**config.mk**
```make
export PLATFORM = ihp-sg13g2
export DESIGN_NAME = mem_preloader_flat
export DESIGN_NICKNAME = d
export VERILOG_FILES = /design/src/rtl/mem_preloader_if.sv /design/src/rtl/mem_preloader.sv /design/src/flat_wrapper.sv
export SDC_FILE = /design/constraint.sdc
export NUM_CORES = 1
export LEC_CHECK = 0
export BUFFER_PORTS_ARGS = -buffer_cell sg13g2_buf_2
export CAP_MARGIN = 10
export CORE_ASPECT_RATIO = 0.9
export CORE_MARGIN = 25
export CORE_UTILIZATION = 65
export DETAILED_ROUTE_END_ITERATION = 16
export GPL_ROUTABILITY_DRIVEN = 0
export PLACE_DENSITY = 0.88
export SLEW_MARGIN = 0
export SYNTH_ARGS = -nofsm -noshare
export SYNTH_HDL_FRONTEND = slang
export SYNTH_SLANG_ARGS = --single-unit
```
**constraint.sdc**
```tcl
create_clock -name clk -period 2.3 [get_ports clk]
set_input_delay 0.46 -clock clk [delete_from_list [all_inputs] [get_ports clk]]
set_output_delay 0.46 -clock clk [all_outputs]
set_load 0.02 [all_outputs]
```
**src/rtl/mem_preloader_if.sv**
```systemverilog
// Byte-stream input and external memory write port of the memory preloader.
interface mem_preloader_if;
  localparam int unsigned BYTE_W = 8;
  localparam int unsigned WORD_W = 32;

  logic              in_valid;
  logic [BYTE_W-1:0] in_byte;
  logic              in_ready;
  logic              reload;
  logic              ext_mem_write;
  logic [WORD_W-1:0] ext_wrdata_add;
  logic [WORD_W-1:0] ext_wrdata;
  logic              cpu_hold;
  logic              done;
  logic              error;

  // Stream source / status consumer side
  modport master (
    output in_valid, in_byte, reload,
    input  in_ready, ext_mem_write, ext_wrdata_add, ext_wrdata,
           cpu_hold, done, error
  );

  // Loader side
  modport slave (
    input  in_valid, in_byte, reload,
    output in_ready, ext_mem_write, ext_wrdata_add, ext_wrdata,
           cpu_hold, done, error
  );
endinterface

```
**src/rtl/mem_preloader.sv**
```systemverilog
// Framed byte-stream loader: base address, word count, little-endian words,
// and (with PRELOADER_CHECKSUM_EN defined) a trailing XOR checksum byte.
// Emits one-cycle external memory write pulses and holds the CPU in reset
// until the frame has been loaded.
module mem_preloader #(
  parameter int unsigned ADDR_STEP = 4,
  parameter int unsigned MAX_WORDS = 1024
) (
  input  logic           clk,
  input  logic           reset,
  mem_preloader_if.slave bus
);

  localparam int unsigned BYTE_W = 8;
  localparam int unsigned WORD_W = 32;
  localparam int unsigned SR_W   = WORD_W - BYTE_W;
  localparam int unsigned IDX_W  = 2;

  typedef enum logic [2:0] {
    ST_ADDR,
    ST_COUNT,
    ST_DATA,
`ifdef PRELOADER_CHECKSUM_EN
    ST_CSUM,
`endif
    ST_DONE,
    ST_ERR
  } state_t;

  state_t            state;
  logic [IDX_W-1:0]  byte_idx;
  logic [SR_W-1:0]   word_sr;
  logic [WORD_W-1:0] next_addr;
  logic [WORD_W-1:0] words_left;
  logic              release_pending;

  logic              accept;
  logic              last_byte;
  logic              reload_take;
  logic [WORD_W-1:0] word_full;

  // Byte handshake and little-endian word assembly
  always_comb begin
    accept      = bus.in_valid && bus.in_ready;
    last_byte   = accept && (byte_idx == IDX_W'(3));
    word_full   = {bus.in_byte, word_sr};
    reload_take = bus.reload && !release_pending &&
                  ((state == ST_DONE) || (state == ST_ERR));
  end

`ifdef PRELOADER_CHECKSUM_EN
  logic [BYTE_W-1:0] csum;
  logic              csum_ok;

  // Running XOR of every header and data byte
  always_ff @(posedge clk) begin
    if (!reset) begin
      csum <= '0;
    end else if (reload_take) begin
      csum <= '0;
    end else if (accept && (state != ST_CSUM)) begin
      csum <= csum ^ bus.in_byte;
    end
  end

  // Checksum byte comparison
  always_comb begin
    csum_ok = (bus.in_byte == csum);
  end
`endif

  // Frame sequencer with registered outputs
  always_ff @(posedge clk) begin
    if (!reset) begin
      state              <= ST_ADDR;
      byte_idx           <= '0;
      word_sr            <= '0;
      next_addr          <= '0;
      words_left         <= '0;
      release_pending    <= 1'b0;
      bus.in_ready       <= 1'b0;
      bus.ext_mem_write  <= 1'b0;
      bus.ext_wrdata_add <= '0;
      bus.ext_wrdata     <= '0;
      bus.cpu_hold       <= 1'b1;
      bus.done           <= 1'b0;
      bus.error          <= 1'b0;
    end else begin
      bus.ext_mem_write <= 1'b0;
      if (accept) begin
        word_sr  <= word_full[WORD_W-1:BYTE_W];
        byte_idx <= byte_idx + IDX_W'(1);
      end

      case (state)
        ST_ADDR: begin
          bus.in_ready <= 1'b1;
          if (last_byte) begin
            next_addr <= word_full;
            state     <= ST_COUNT;
          end
        end

        ST_COUNT: begin
          if (last_byte) begin
            words_left <= word_full;
            if (word_full > WORD_W'(MAX_WORDS)) begin
              state        <= ST_ERR;
              bus.in_ready <= 1'b0;
              bus.error    <= 1'b1;
            end else if (word_full == '0) begin
`ifdef PRELOADER_CHECKSUM_EN
              state        <= ST_CSUM;
`else
              state        <= ST_DONE;
              bus.in_ready <= 1'b0;
              bus.cpu_hold <= 1'b0;
              bus.done     <= 1'b1;
`endif
            end else begin
              state <= ST_DATA;
            end
          end
        end

        ST_DATA: begin
          if (last_byte) begin
            bus.ext_mem_write  <= 1'b1;
            bus.ext_wrdata     <= word_full;
            bus.ext_wrdata_add <= next_addr;
            next_addr          <= next_addr + WORD_W'(ADDR_STEP);
            words_left         <= words_left - WORD_W'(1);
            if (words_left == WORD_W'(1)) begin
`ifdef PRELOADER_CHECKSUM_EN
              state           <= ST_CSUM;
`else
              // Release waits one cycle so the hold covers the final write
              state           <= ST_DONE;
              bus.in_ready    <= 1'b0;
              release_pending <= 1'b1;
`endif
            end
          end
        end

`ifdef PRELOADER_CHECKSUM_EN
        ST_CSUM: begin
          if (accept) begin
            bus.in_ready <= 1'b0;
            if (csum_ok) begin
              state        <= ST_DONE;
              bus.cpu_hold <= 1'b0;
              bus.done     <= 1'b1;
            end else begin
              state     <= ST_ERR;
              bus.error <= 1'b1;
            end
          end
        end
`endif

        ST_DONE: begin
          if (release_pending) begin
            release_pending <= 1'b0;
            bus.cpu_hold    <= 1'b0;
            bus.done        <= 1'b1;
          end else if (reload_take) begin
            state        <= ST_ADDR;
            byte_idx     <= '0;
            bus.in_ready <= 1'b1;
            bus.cpu_hold <= 1'b1;
            bus.done     <= 1'b0;
          end
        end

        ST_ERR: begin
          if (reload_take) begin
            state        <= ST_ADDR;
            byte_idx     <= '0;
            bus.in_ready <= 1'b1;
            bus.error    <= 1'b0;
          end
        end

        default: begin
          state <= ST_ERR;
        end
      endcase
    end
  end

endmodule

```
**src/flat_wrapper.sv**
```systemverilog
// flat-port wrapper written by rule: the top's interface ports become plain ports
module mem_preloader_flat 
#(
  parameter int unsigned ADDR_STEP = 4,
  parameter int unsigned MAX_WORDS = 1024
)
  (clk, reset, bus_in_valid, bus_in_byte, bus_reload, bus_in_ready, bus_ext_mem_write, bus_ext_wrdata_add, bus_ext_wrdata, bus_cpu_hold, bus_done, bus_error);
  mem_preloader_if bus_i ();
  input  logic clk;
  input  logic reset;
  input wire logic [$bits(bus_i.in_valid)-1:0] bus_in_valid;
  input wire logic [$bits(bus_i.in_byte)-1:0] bus_in_byte;
  input wire logic [$bits(bus_i.reload)-1:0] bus_reload;
  output wire logic [$bits(bus_i.in_ready)-1:0] bus_in_ready;
  output wire logic [$bits(bus_i.ext_mem_write)-1:0] bus_ext_mem_write;
  output wire logic [$bits(bus_i.ext_wrdata_add)-1:0] bus_ext_wrdata_add;
  output wire logic [$bits(bus_i.ext_wrdata)-1:0] bus_ext_wrdata;
  output wire logic [$bits(bus_i.cpu_hold)-1:0] bus_cpu_hold;
  output wire logic [$bits(bus_i.done)-1:0] bus_done;
  output wire logic [$bits(bus_i.error)-1:0] bus_error;
  assign bus_i.in_valid = bus_in_valid;
  assign bus_i.in_byte = bus_in_byte;
  assign bus_i.reload = bus_reload;
  assign bus_in_ready = bus_i.in_ready;
  assign bus_ext_mem_write = bus_i.ext_mem_write;
  assign bus_ext_wrdata_add = bus_i.ext_wrdata_add;
  assign bus_ext_wrdata = bus_i.ext_wrdata;
  assign bus_cpu_hold = bus_i.cpu_hold;
  assign bus_done = bus_i.done;
  assign bus_error = bus_i.error;
  mem_preloader #(.ADDR_STEP(ADDR_STEP), .MAX_WORDS(MAX_WORDS)) u_core (.clk(clk), .reset(reset), .bus(bus_i));
endmodule
```
==> impl_metrics.py, run 1 <==
metrics = {
    "run_status": {
        "status": "complete, but fails checks",
        "failed_checks": "fanout limit",
    },
    "setup_path": {
        "end_kind": "flop",
        "cpLargestDelayFamily": "buffers and inverters",
        "path_common_cell": "buf_1",
        "required_ns": 2.56,
        "max_stage_delay_ns": 0.25,
        "critPathLaunchType": "flop",
        "path_cells": "buf_1 -> inv_1 -> nand2_2 -> buf_1 -> buf_1 -> buf_1 -> buf_1 -> nand3_1 -> nand4_1 -> and2_1",
        "crit_slowest_cell": "dfrbpq_1",
        "crit_arrival_ns": 2.07,
        "crit_buf_inv": 6,
        "path_class": "flop to flop",
        "path_max_fanout": 8,
    },
    "place": {
        "hpwl_mm": 26.74,
        "portBuffers": 80,
        "place_ws_ns": 0.3950,
    },
    "synth": {
        "yosysWarnings": 1,
        "ys_seq_elements": 163,
        "synth_cells": 1056,
        "synthDistinctLibCells": 36,
        "syn_area_um2": 16280,
        "seq_area_frac_synth": 0.4905,
        "synthFlopType": "dfrbpq_1",
        "syn_avg_cell_area_um2": 15.42,
    },
    "grt": {
        "globalRoute.totalOverflow": 0,
        "grt_usage": 0.1144,
        "grt_pass1_vias": 8383,
        "grt_max_degree": 17,
        "antenna_found_initial": 0,
        "grt_pass1_wl_mm": 58.02,
    },
    "die": {
        "die_w_um": 216.8,
        "core_um2": 24480,
        "std_cell_rows": 39,
        "dieArea_um2": 43400,
        "fp.dieH_um": 200.2,
        "n_tap_cell": 0,
        "ios": 81,
        "initial_core_util": 0.6650,
    },
    "timing": {
        "layout_setup_ws_ns": 0.4887,
        "fmax_mhz": 552.1,
        "rsz0062_at_grt": "false",
        "period_needed_ns": 1.811,
        "worst-slew-pin-transition_ns": 0.5047,
        "drv_fanout": 1,
        "setup_tns_ns": 0,
        "finalSetupViolCount": 0,
        "maxSlewHeadroom": 0.7987,
        "fin_skew_ns": 0.02578,
        "drv_slew": 0,
        "period_share": 0.7875,
        "hold_viol_final": 0,
        "timing.hold.ws_ns": 0.2771,
    },
    "detailed_routing": {
        "num_vias": 8585,
        "dr_wl_metal4_mm": 3.132,
        "wl_metal3_mm": 15.10,
        "wl_metal2_mm": 18.68,
        "drc_errors": 0,
        "ant_nets": 0,
        "firstDrtPassIters": 5,
        "drtIter0Drc": 821,
        "avgViaCountPerCell": 6.402,
        "wire_per_inst_um": 27.63,
        "wl_mm": 37.05,
    },
    "layout": {
        "fin_nets": 1352,
        "insertedDiodeCount": 0,
        "syn2layout_area_growth_pct": 18.75,
        "utilization": 0.7898,
        "fill_cells": 986,
        "drive_above_1_share": 0.1141,
    },
    "cts": {
        "root_buffer": "buf_8",
        "clock-sinks": 163,
        "htree_levels": 5,
        "cts_tree": "built",
        "postCtsHoldBufs": 0,
        "cts_buffers": 49,
        "cts_setup_buffers": 0,
        "clk_latency_ns": 0.39,
        "cts_buffer_depth": 3,
        "path_clk_slew_ns": 0.03,
        "cts_resized": 0,
    },
    "min_path": {
        "hold_path.class": "input port to flop",
    },
    "power": {
        "peakVddDrop_v": 0.01382,
        "p_per_area_nw_per_um2": 366.5,
        "p_leak_uw": 0.4470,
    },
    "run": {
        "cap_violations": 0,
    },
}
## sequential cells by signal, summed over array words and instances (netlist names)
signal                     count
u_core.bus.in_ready            1
u_core.bus.cpu_hold            1
u_core.bus.done                1
u_core.next_addr              32
u_core.words_left             32
u_core.bus.ext_mem_write       1
u_core.release_pending         1
u_core.word_sr                24
u_core.bus.ext_wrdata_add     32
u_core.state                   3
u_core.byte_idx                2
u_core.bus.error               1
u_core.bus.ext_wrdata         32
## logic make-up (layout without fill, tap and decap cells)
logic type	count (synthesis)	count (layout)	synth area share
xor gates and xnor gates	4	4	0.003566
other	1	163	0.0004458
muxes	11	11	0.01248
DFF	163	163	0.4905
AOI/OAI and AO/OA	277	277	0.1682
buffers and inverters	140	263	0.08046
and+or+nand+nor	460	460	0.2444
## metrics by stage
stage	instance area (um^2)	total power [uW]	cells
4_1_cts	19340	7073	1341
5_1_grt	19340	7246	1341
3_5_place_dp	17820	4092	1289
6_report	19340	7087	1341
2_1_floorplan	17460	4030	1218
3_3_place_gp	17820	4089	1289
## synth_stat cells (2+ instances only)
| master | n | share of area |
|---|---|---|
| nand3b_1 | 6 | 0.0047 |
| and4_1 | 7 | 0.0062 |
| xnor2_1 | 2 | 0.0018 |
| a21oi_1 | 126 | 0.070 |
| buf_2 | 32 | 0.018 |
| nand3_1 | 48 | 0.027 |
| or4_1 | 4 | 0.0036 |
| or2_1 | 10 | 0.0056 |
| a221oi_1 | 18 | 0.016 |
| nor2_2 | 2 | 0.0013 |
| and3_1 | 8 | 0.0062 |
| or3_1 | 9 | 0.0070 |
| mux2_1 | 9 | 0.010 |
| a21o_1 | 16 | 0.012 |
| nor2b_1 | 5 | 0.0028 |
| nand2b_1 | 9 | 0.0050 |
| and2_1 | 14 | 0.0078 |
| buf_1 | 58 | 0.026 |
| buf_4 | 16 | 0.014 |
| buf_8 | 10 | 0.014 |
| a22oi_1 | 36 | 0.024 |
| inv_1 | 24 | 0.0080 |
| o21ai_1 | 80 | 0.045 |
| nor4_2 | 8 | 0.011 |
| nor2_1 | 75 | 0.033 |
| nand4_1 | 13 | 0.0087 |
| nor4_1 | 14 | 0.0094 |
| dfrbpq_1 | 163 | 0.49 |
| nand2_1 | 202 | 0.090 |
| nor3_1 | 23 | 0.013 |
| mux2_2 | 2 | 0.0025 |
| nand2_2 | 2 | 0.0013 |
| xor2_1 | 2 | 0.0018 |
## cell usage in the layout (no fill, tap or decap)
master and instances:
and3_1 8, a21oi_2 1, nor2_1 75, buf_2 86
mux2_1 9, buf_8 34, xor2_1 2, dfrbpq_1 163
a221oi_1 18, nand2b_1 9, xnor2_1 2, buf_16 16
nand3_1 48, nand4_1 13, or2_1 10, buf_1 99
buf_4 1, tiehi 163, and4_1 7, nor3_1 23
inv_1 27, nor2_2 2, a21o_1 16, and2_1 14
nor4_1 14, nand2_1 202, a22oi_1 36, nand2_2 2
nand3b_1 6, or3_1 9, or4_1 4, nor3_2 1
mux2_2 2, nor4_2 8, a21oi_1 126, o21ai_1 80
nor2b_1 5
## routing by layer
metal   global-route usage  vias to the layer above  part of all wire
Metal3              0.1636                      483              0.41
Metal1                   -                     4181                 -
Metal4             0.01069                       25             0.085
Metal2              0.3019                     3896              0.50
Metal5                   0                        -            0.0036
## final timing paths
kind | startpoint | to | slack [ns] | cells after the start
worst min-delay path | reset | u_core.next_addr[30]$_SDFFE_PN0P_ | 0.28 | 2
worst max register to register | u_core.state[0]$_SDFFE_PN0P_ | u_core.words_left[16]$_SDFFE_PN0P_ | 0.49 | 10
worst max-delay path | u_core.state[0]$_SDFFE_PN0P_ | u_core.words_left[16]$_SDFFE_PN0P_ | 0.49 | 10
worst min register to register | u_core.bus.done$_SDFFE_PN0P_ | u_core.bus.done$_SDFFE_PN0P_ | 0.30 | 2
## area by class of cell
class	instances	area, um^2	area share
Inverter	24	130.6	0.006756
Clock buffer	49	1504	0.07779
Multi-Input combinational cell	752	6980	0.3610
Clock inverter	3	16.33	0.0008445
Timing Repair Buffer	187	1537	0.07948
Tie cell	163	1183	0.06118
Sequential cell	163	7985	0.4130
## power breakdown
group	switching, uW	internal, uW
combinational	137	44.7
clock	946	2070
sequential	27.5	3860
total	1110	5980
No activity file was read; power rests on OpenSTA's default activity.
==> run 2: changes to the inputs <==
--- a/config.mk
+++ b/config.mk
@@ -9,10 +9,10 @@
 export CAP_MARGIN = 10
 export CORE_ASPECT_RATIO = 0.9
 export CORE_MARGIN = 25
-export CORE_UTILIZATION = 65
+export CORE_UTILIZATION = 60
 export DETAILED_ROUTE_END_ITERATION = 16
 export GPL_ROUTABILITY_DRIVEN = 0
-export PLACE_DENSITY = 0.88
+export PLACE_DENSITY = 0.82
 export SLEW_MARGIN = 0
 export SYNTH_ARGS = -nofsm -noshare
 export SYNTH_HDL_FRONTEND = slang
==> constraint.sdc (replaced) <==
create_clock -name clk -period 1.8 [get_ports clk]
set_input_delay 0.36 -clock clk [delete_from_list [all_inputs] [get_ports clk]]
set_output_delay 0.36 -clock clk [all_outputs]
set_load 0.02 [all_outputs]
==> run 2 against run 1 <==
  * Highest routed layer unchanged
  * Clock-buffer cell count is the same
  * Combinational power grew 42%
  * Sequential share of layout area shrank 0.86 points
  * Via count grew 0.77%
  * The flow still finishes with violations (fanout limit)
  * Sequential cell count is the same
==> impl_metrics.py, run 2 (synthesis gave the netlist of run 1 again) <==
metrics = {
    "run_status": {
        "status": "complete, but fails checks",
        "failed_checks": "fanout limit",
    },
    "grt": {
        "grt_max_degree": 17,
        "grt_usage": 0.1075,
        "antenna_found_initial": 0,
        "grt_pass1_wl_mm": 58.18,
        "globalRoute.totalOverflow": 0,
        "grt_pass1_vias": 8443,
    },
    "detailed_routing": {
        "firstDrtPassIters": 6,
        "ant_nets": 0,
        "avgViaCountPerCell": 6.237,
        "wl_metal3_mm": 15.92,
        "drtIter0Drc": 657,
        "wl_metal2_mm": 18.80,
        "dr_wl_metal4_mm": 2.721,
        "drc_errors": 0,
        "wire_per_inst_um": 27.04,
        "num_vias": 8651,
        "wl_mm": 37.50,
    },
    "setup_path": {
        "crit_slowest_cell": "nor4_1",
        "r2r_start": "u_core.word_sr[14]$_SDFFE_PN0P_",
        "path_common_cell": "nor4_1",
        "path_max_fanout": 5,
        "required_ns": 2.06,
        "path_cells": "nor4_1 -> nand4_1 -> nor4_1 -> buf_2 -> and2_1 -> a22oi_1 -> a21o_1",
        "rr_worst_depth": 7,
        "path_class": "flop to flop",
        "crit_arrival_ns": 1.87,
        "end_kind": "flop",
        "max_stage_delay_ns": 0.37,
        "r2r_slack_ns": 0.19,
        "critPathLaunchType": "flop",
        "crit_buf_inv": 1,
        "worstSetupStartpoint": "u_core.word_sr[14]$_SDFFE_PN0P_",
        "cpLargestDelayFamily": "simple AND/OR/NAND/NOR gates",
        "cp_num_cells": 7,
    },
    "cts": {
        "htree_levels": 5,
        "clk_latency_ns": 0.38,
        "clock-sinks": 163,
        "cts_tree": "built",
        "path_clk_slew_ns": 0.03,
        "postCtsHoldBufs": 0,
        "cts_setup_buffers": 0,
        "cts_resized": 0,
        "cts_buffer_depth": 3,
        "cts_buffers": 49,
        "root_buffer": "buf_8",
    },
    "die": {
        "core_um2": 26130,
        "dieArea_um2": 46130,
        "n_tap_cell": 0,
        "die_w_um": 223.6,
        "fp.dieH_um": 206.3,
        "ios": 81,
        "initial_core_util": 0.6232,
        "std_cell_rows": 40,
    },
    "min_path": {
        "min-delay-start": "reset",
        "whs_path_depth": 2,
        "hold_path.class": "input port to flop",
    },
    "timing": {
        "finalSetupViolCount": 0,
        "maxSlewHeadroom": 0.8248,
        "setup_tns_ns": 0,
        "fmax_mhz": 620.4,
        "period_needed_ns": 1.612,
        "period_share": 0.8955,
        "fin_skew_ns": 0.01187,
        "rsz0062_at_grt": "false",
        "drv_fanout": 1,
        "worst-slew-pin-transition_ns": 0.4393,
        "hold_viol_final": 0,
        "drv_slew": 0,
        "layout_setup_ws_ns": 0.1882,
    },
    "power": {
        "peakVddDrop_v": 0.02205,
        "p_per_area_nw_per_um2": 459.0,
        "p_leak_uw": 0.5143,
        "finalPower_uw": 9064,
    },
    "layout": {
        "fill_cells": 1174,
        "instances_no_fill": 1387,
        "fin_nets": 1398,
        "postLayoutCellArea_um2": 19750,
        "syn2layout_area_growth_pct": 21.28,
        "drive_above_1_share": 0.1211,
        "layout_commonest_cell": "nand2_1",
        "final_cell_mix": "nand2_1, dfrbpq_1, tiehi, buf_1, a21oi_1",
        "insertedDiodeCount": 0,
    },
    "run": {
        "cap_violations": 0,
    },
    "place": {
        "hpwl_mm": 28.53,
        "place_inst": 1335,
        "place_ws_ns": 0.01397,
        "portBuffers": 80,
        "placed_cell_area_um2": 18230,
    },
}
-- run 2: cell types whose count changed in the layout (fill, tap and decap cells not counted) --
cell | before | now
buf_2 | 86 | 95
buf_4 | 1 | 5
buf_8 | 34 | 36
buf_1 | 99 | 130
-- run 2: worst paths after layout --
check | endpoint
worst max-delay path | u_core.bus.cpu_hold$_SDFFE_PN1P_
worst min-delay path | u_core.next_addr[30]$_SDFFE_PN0P_
worst max register to register | u_core.bus.cpu_hold$_SDFFE_PN1P_
worst min register to register | u_core.bus.ext_wrdata_add[28]$_SDFFE_PN0P_
-- run 2: worst register-to-register path, stage delays in order (launching register included) --
cell and delay (ns):
dfrbpq_1 0.23, nor4_1 0.22, nand4_1 0.15, nor4_1 0.37, buf_2 0.19, and2_1 0.11
a22oi_1 0.09, a21o_1 0.13
-- run 2: layer usage --
| layer | global-route usage | share of wire | up-vias |
|---|---|---|---|
| Metal1 | - | - | 4284 |
| Metal2 | 0.2738 | 0.50 | 3941 |
| Metal3 | 0.1627 | 0.42 | 417 |
| Metal4 | 0.007549 | 0.073 | 9 |
| Metal5 | 0 | 0.0017 | - |
-- run 2: final cells by class --
type	instances	area (um^2)	area share
inverters	24	130.6	0.006615
clock buffers	49	1504	0.07617
multi-input cells	752	6980	0.3535
flip-flops and latches	163	7985	0.4044
clock inverters	3	16.33	0.0008269
tie cells	163	1183	0.05990
repair buffers	233	1949	0.09868
-- run 2: per-stage QoR --
stage / hold WS (ns) / util
2_1_floorplan: 0.2733 / -
3_3_place_gp: 0.2844 / 0.6976
3_5_place_dp: 0.2882 / 0.6976
4_1_cts: 0.2148 / 0.7558
5_1_grt: 0.2188 / 0.7558
6_report: 0.2260 / 0.7558
-- run 2: power breakdown --
part	internal, uW	switching, uW
Clock	2640	1210
Sequential	4940	19.9
Combinational	63.8	195
Total	7640	1420
==> run 3: changes to the inputs <==
--- a/config.mk
+++ b/config.mk
@@ -7,12 +7,14 @@
 export LEC_CHECK = 0
 export BUFFER_PORTS_ARGS = -buffer_cell sg13g2_buf_2
 export CAP_MARGIN = 10
+export CELL_PAD_IN_SITES_DETAIL_PLACEMENT = 0
+export CELL_PAD_IN_SITES_GLOBAL_PLACEMENT = 1
 export CORE_ASPECT_RATIO = 0.9
 export CORE_MARGIN = 25
-export CORE_UTILIZATION = 60
+export CORE_UTILIZATION = 48
 export DETAILED_ROUTE_END_ITERATION = 16
 export GPL_ROUTABILITY_DRIVEN = 0
-export PLACE_DENSITY = 0.82
+export PLACE_DENSITY_LB_ADDON = 0.1
 export SLEW_MARGIN = 0
 export SYNTH_ARGS = -nofsm -noshare
 export SYNTH_HDL_FRONTEND = slang
==> constraint.sdc (replaced) <==
create_clock -name clk -period 1.8 [get_ports clk]
set_input_delay 0.09 -clock clk [delete_from_list [all_inputs] [get_ports clk]]
set_output_delay 0.09 -clock clk [all_outputs]
set_load 0.02 [all_outputs]
==> run 3 against run 2 <==
  * The flow still finishes with violations (fanout limit)
  * Register-to-register slack gained 0.04 ns
  * Via count fell by 4.6%
  * Final cell count is 0.50% lower
  * Clock-buffer cell count unchanged
  * Maximum frequency increased by 2.6%
  * Cell area decreased by 0.16%
  * Clock skew grew 0.011 ns
  * Total power grew 0.17%
  * Sequential cell count unchanged
==> impl_metrics.py, run 3 (synthesis gave the netlist of run 1 again) <==
metrics = {
    "grt": {
        "globalRoute.totalOverflow": 0,
        "grt_pass1_vias": 8334,
        "grt_max_degree": 17,
        "grt_pass1_wl_mm": 56.70,
        "antenna_found_initial": 0,
        "grt_usage": 0.08864,
    },
    "timing": {
        "period_needed_ns": 1.572,
        "rsz0062_at_grt": "false",
        "fmax_mhz": 636.3,
        "setup_tns_ns": 0,
        "maxSlewHeadroom": 0.8797,
        "drv_fanout": 1,
        "drv_slew": 0,
        "worst-slew-pin-transition_ns": 0.3017,
        "fin_skew_ns": 0.02238,
        "period_share": 0.8732,
        "timing.hold.ws_ns": 0.04569,
        "hold_viol_final": 0,
        "layout_setup_ws_ns": 0.2283,
        "finalSetupViolCount": 0,
    },
    "detailed_routing": {
        "firstDrtPassIters": 4,
        "drc_errors": 0,
        "wl_mm": 36.96,
        "wl_metal2_mm": 19.06,
        "avgViaCountPerCell": 5.983,
        "dr_wl_metal4_mm": 1.188,
        "drtIter0Drc": 544,
        "top_layer": "Metal5",
        "num_vias": 8257,
        "wire_per_inst_um": 26.78,
        "wl_metal3_mm": 16.71,
        "ant_nets": 0,
    },
    "cts": {
        "clock-sinks": 163,
        "cts_tree": "built",
        "path_clk_slew_ns": 0.03,
        "cts_buffers": 49,
        "cts_buffer_depth": 3,
        "postCtsHoldBufs": 9,
        "htree_levels": 5,
        "root_buffer": "buf_8",
        "cts_setup_buffers": 0,
        "clk_latency_ns": 0.38,
        "cts_resized": 0,
    },
    "layout": {
        "utilization": 0.5992,
        "regArea_um2": 7985,
        "fin_nets": 1391,
        "layout_commonest_cell": "nand2_1",
        "insertedDiodeCount": 0,
        "drive_above_1_share": 0.1130,
        "fill_cells": 1842,
        "syn2layout_area_growth_pct": 21.09,
        "multi_input_comb_area_um2": 6980,
        "final_cell_mix": "nand2_1, dfrbpq_1, tiehi, a21oi_1, buf_1",
    },
    "run_status": {
        "status": "complete, but fails checks",
        "failed_checks": "fanout limit",
    },
    "place": {
        "portBuffers": 80,
        "hpwl_mm": 28.38,
        "place_ws_ns": 0.2356,
    },
    "setup_path": {
        "critPathLaunchType": "flop",
        "end_kind": "flop",
        "required_ns": 2.01,
        "path_max_fanout": 6,
        "crit_arrival_ns": 1.78,
        "path_class": "flop to flop",
    },
    "die": {
        "die_w_um": 244.1,
        "ios": 81,
        "n_tap_cell": 0,
        "std_cell_rows": 45,
        "fp.dieH_um": 224.7,
        "dieArea_um2": 54860,
        "initial_core_util": 0.4948,
        "core_um2": 32900,
    },
    "min_path": {
        "hold_path.class": "input port to flop",
    },
    "power": {
        "peakVddDrop_v": 0.02070,
        "p_leak_uw": 0.9125,
        "p_per_area_nw_per_um2": 460.5,
        "finalPower_uw": 9079,
    },
    "run": {
        "cap_violations": 0,
    },
}
## run 3: changes by cell type in the layout (fill, tap and decap cells not counted), sizes merged
| cell | before | now |
|---|---|---|
| buf | 282 | 266 |
| dlygate4sd3 | 0 | 9 |
## run 3: path summary, 6_finish.rpt
path                            cells after the start  slack, ns                          endpoint                         startpoint
worst max register to register                      6       0.23  u_core.bus.in_ready$_SDFFE_PN0P_  u_core.words_left[6]$_SDFFE_PN0P_
worst min register to register                      2       0.29      u_core.bus.done$_SDFFE_PN0P_       u_core.bus.done$_SDFFE_PN0P_
worst max-delay path                                6       0.23  u_core.bus.in_ready$_SDFFE_PN0P_  u_core.words_left[6]$_SDFFE_PN0P_
worst min-delay path                                4       0.05     u_core.byte_idx[1]$_SDFF_PN0_                       bus_in_valid
## run 3: power by group
group | switching (uW) | internal, uW
Combinational | 185 | 69.8
Clock | 1220 | 2640
Sequential | 29.5 | 4940
## run 3: worst max-delay path, cell delays in order, from the launching register on
cell and delay (ns):
dfrbpq_1 0.22, nor3_1 0.28, nand2_1 0.22, nor4_2 0.28
o21ai_1 0.13, nand3b_1 0.12, a221oi_1 0.16
## run 3: metrics by stage
step	std cells	instance area, um^2
3_3_place_gp	1319	18050
6_report	1380	19720
2_1_floorplan	1218	17460
5_1_grt	1380	19720
3_5_place_dp	1319	18050
4_1_cts	1380	19720
## run 3: routing by layer
layer	up-vias	track usage
Metal1	4265	-
Metal2	3803	0.2149
Metal3	187	0.1459
Metal4	2	0
Metal5	-	0
## run 3: area by class of cell
class	instances	area share
clock buffers	49	0.07629
clock inverters	3	0.0008282
tie cells	163	0.06000
multi-input cells	752	0.3540
repair buffers	226	0.09727
inverters	24	0.006626
flip-flops and latches	163	0.4050
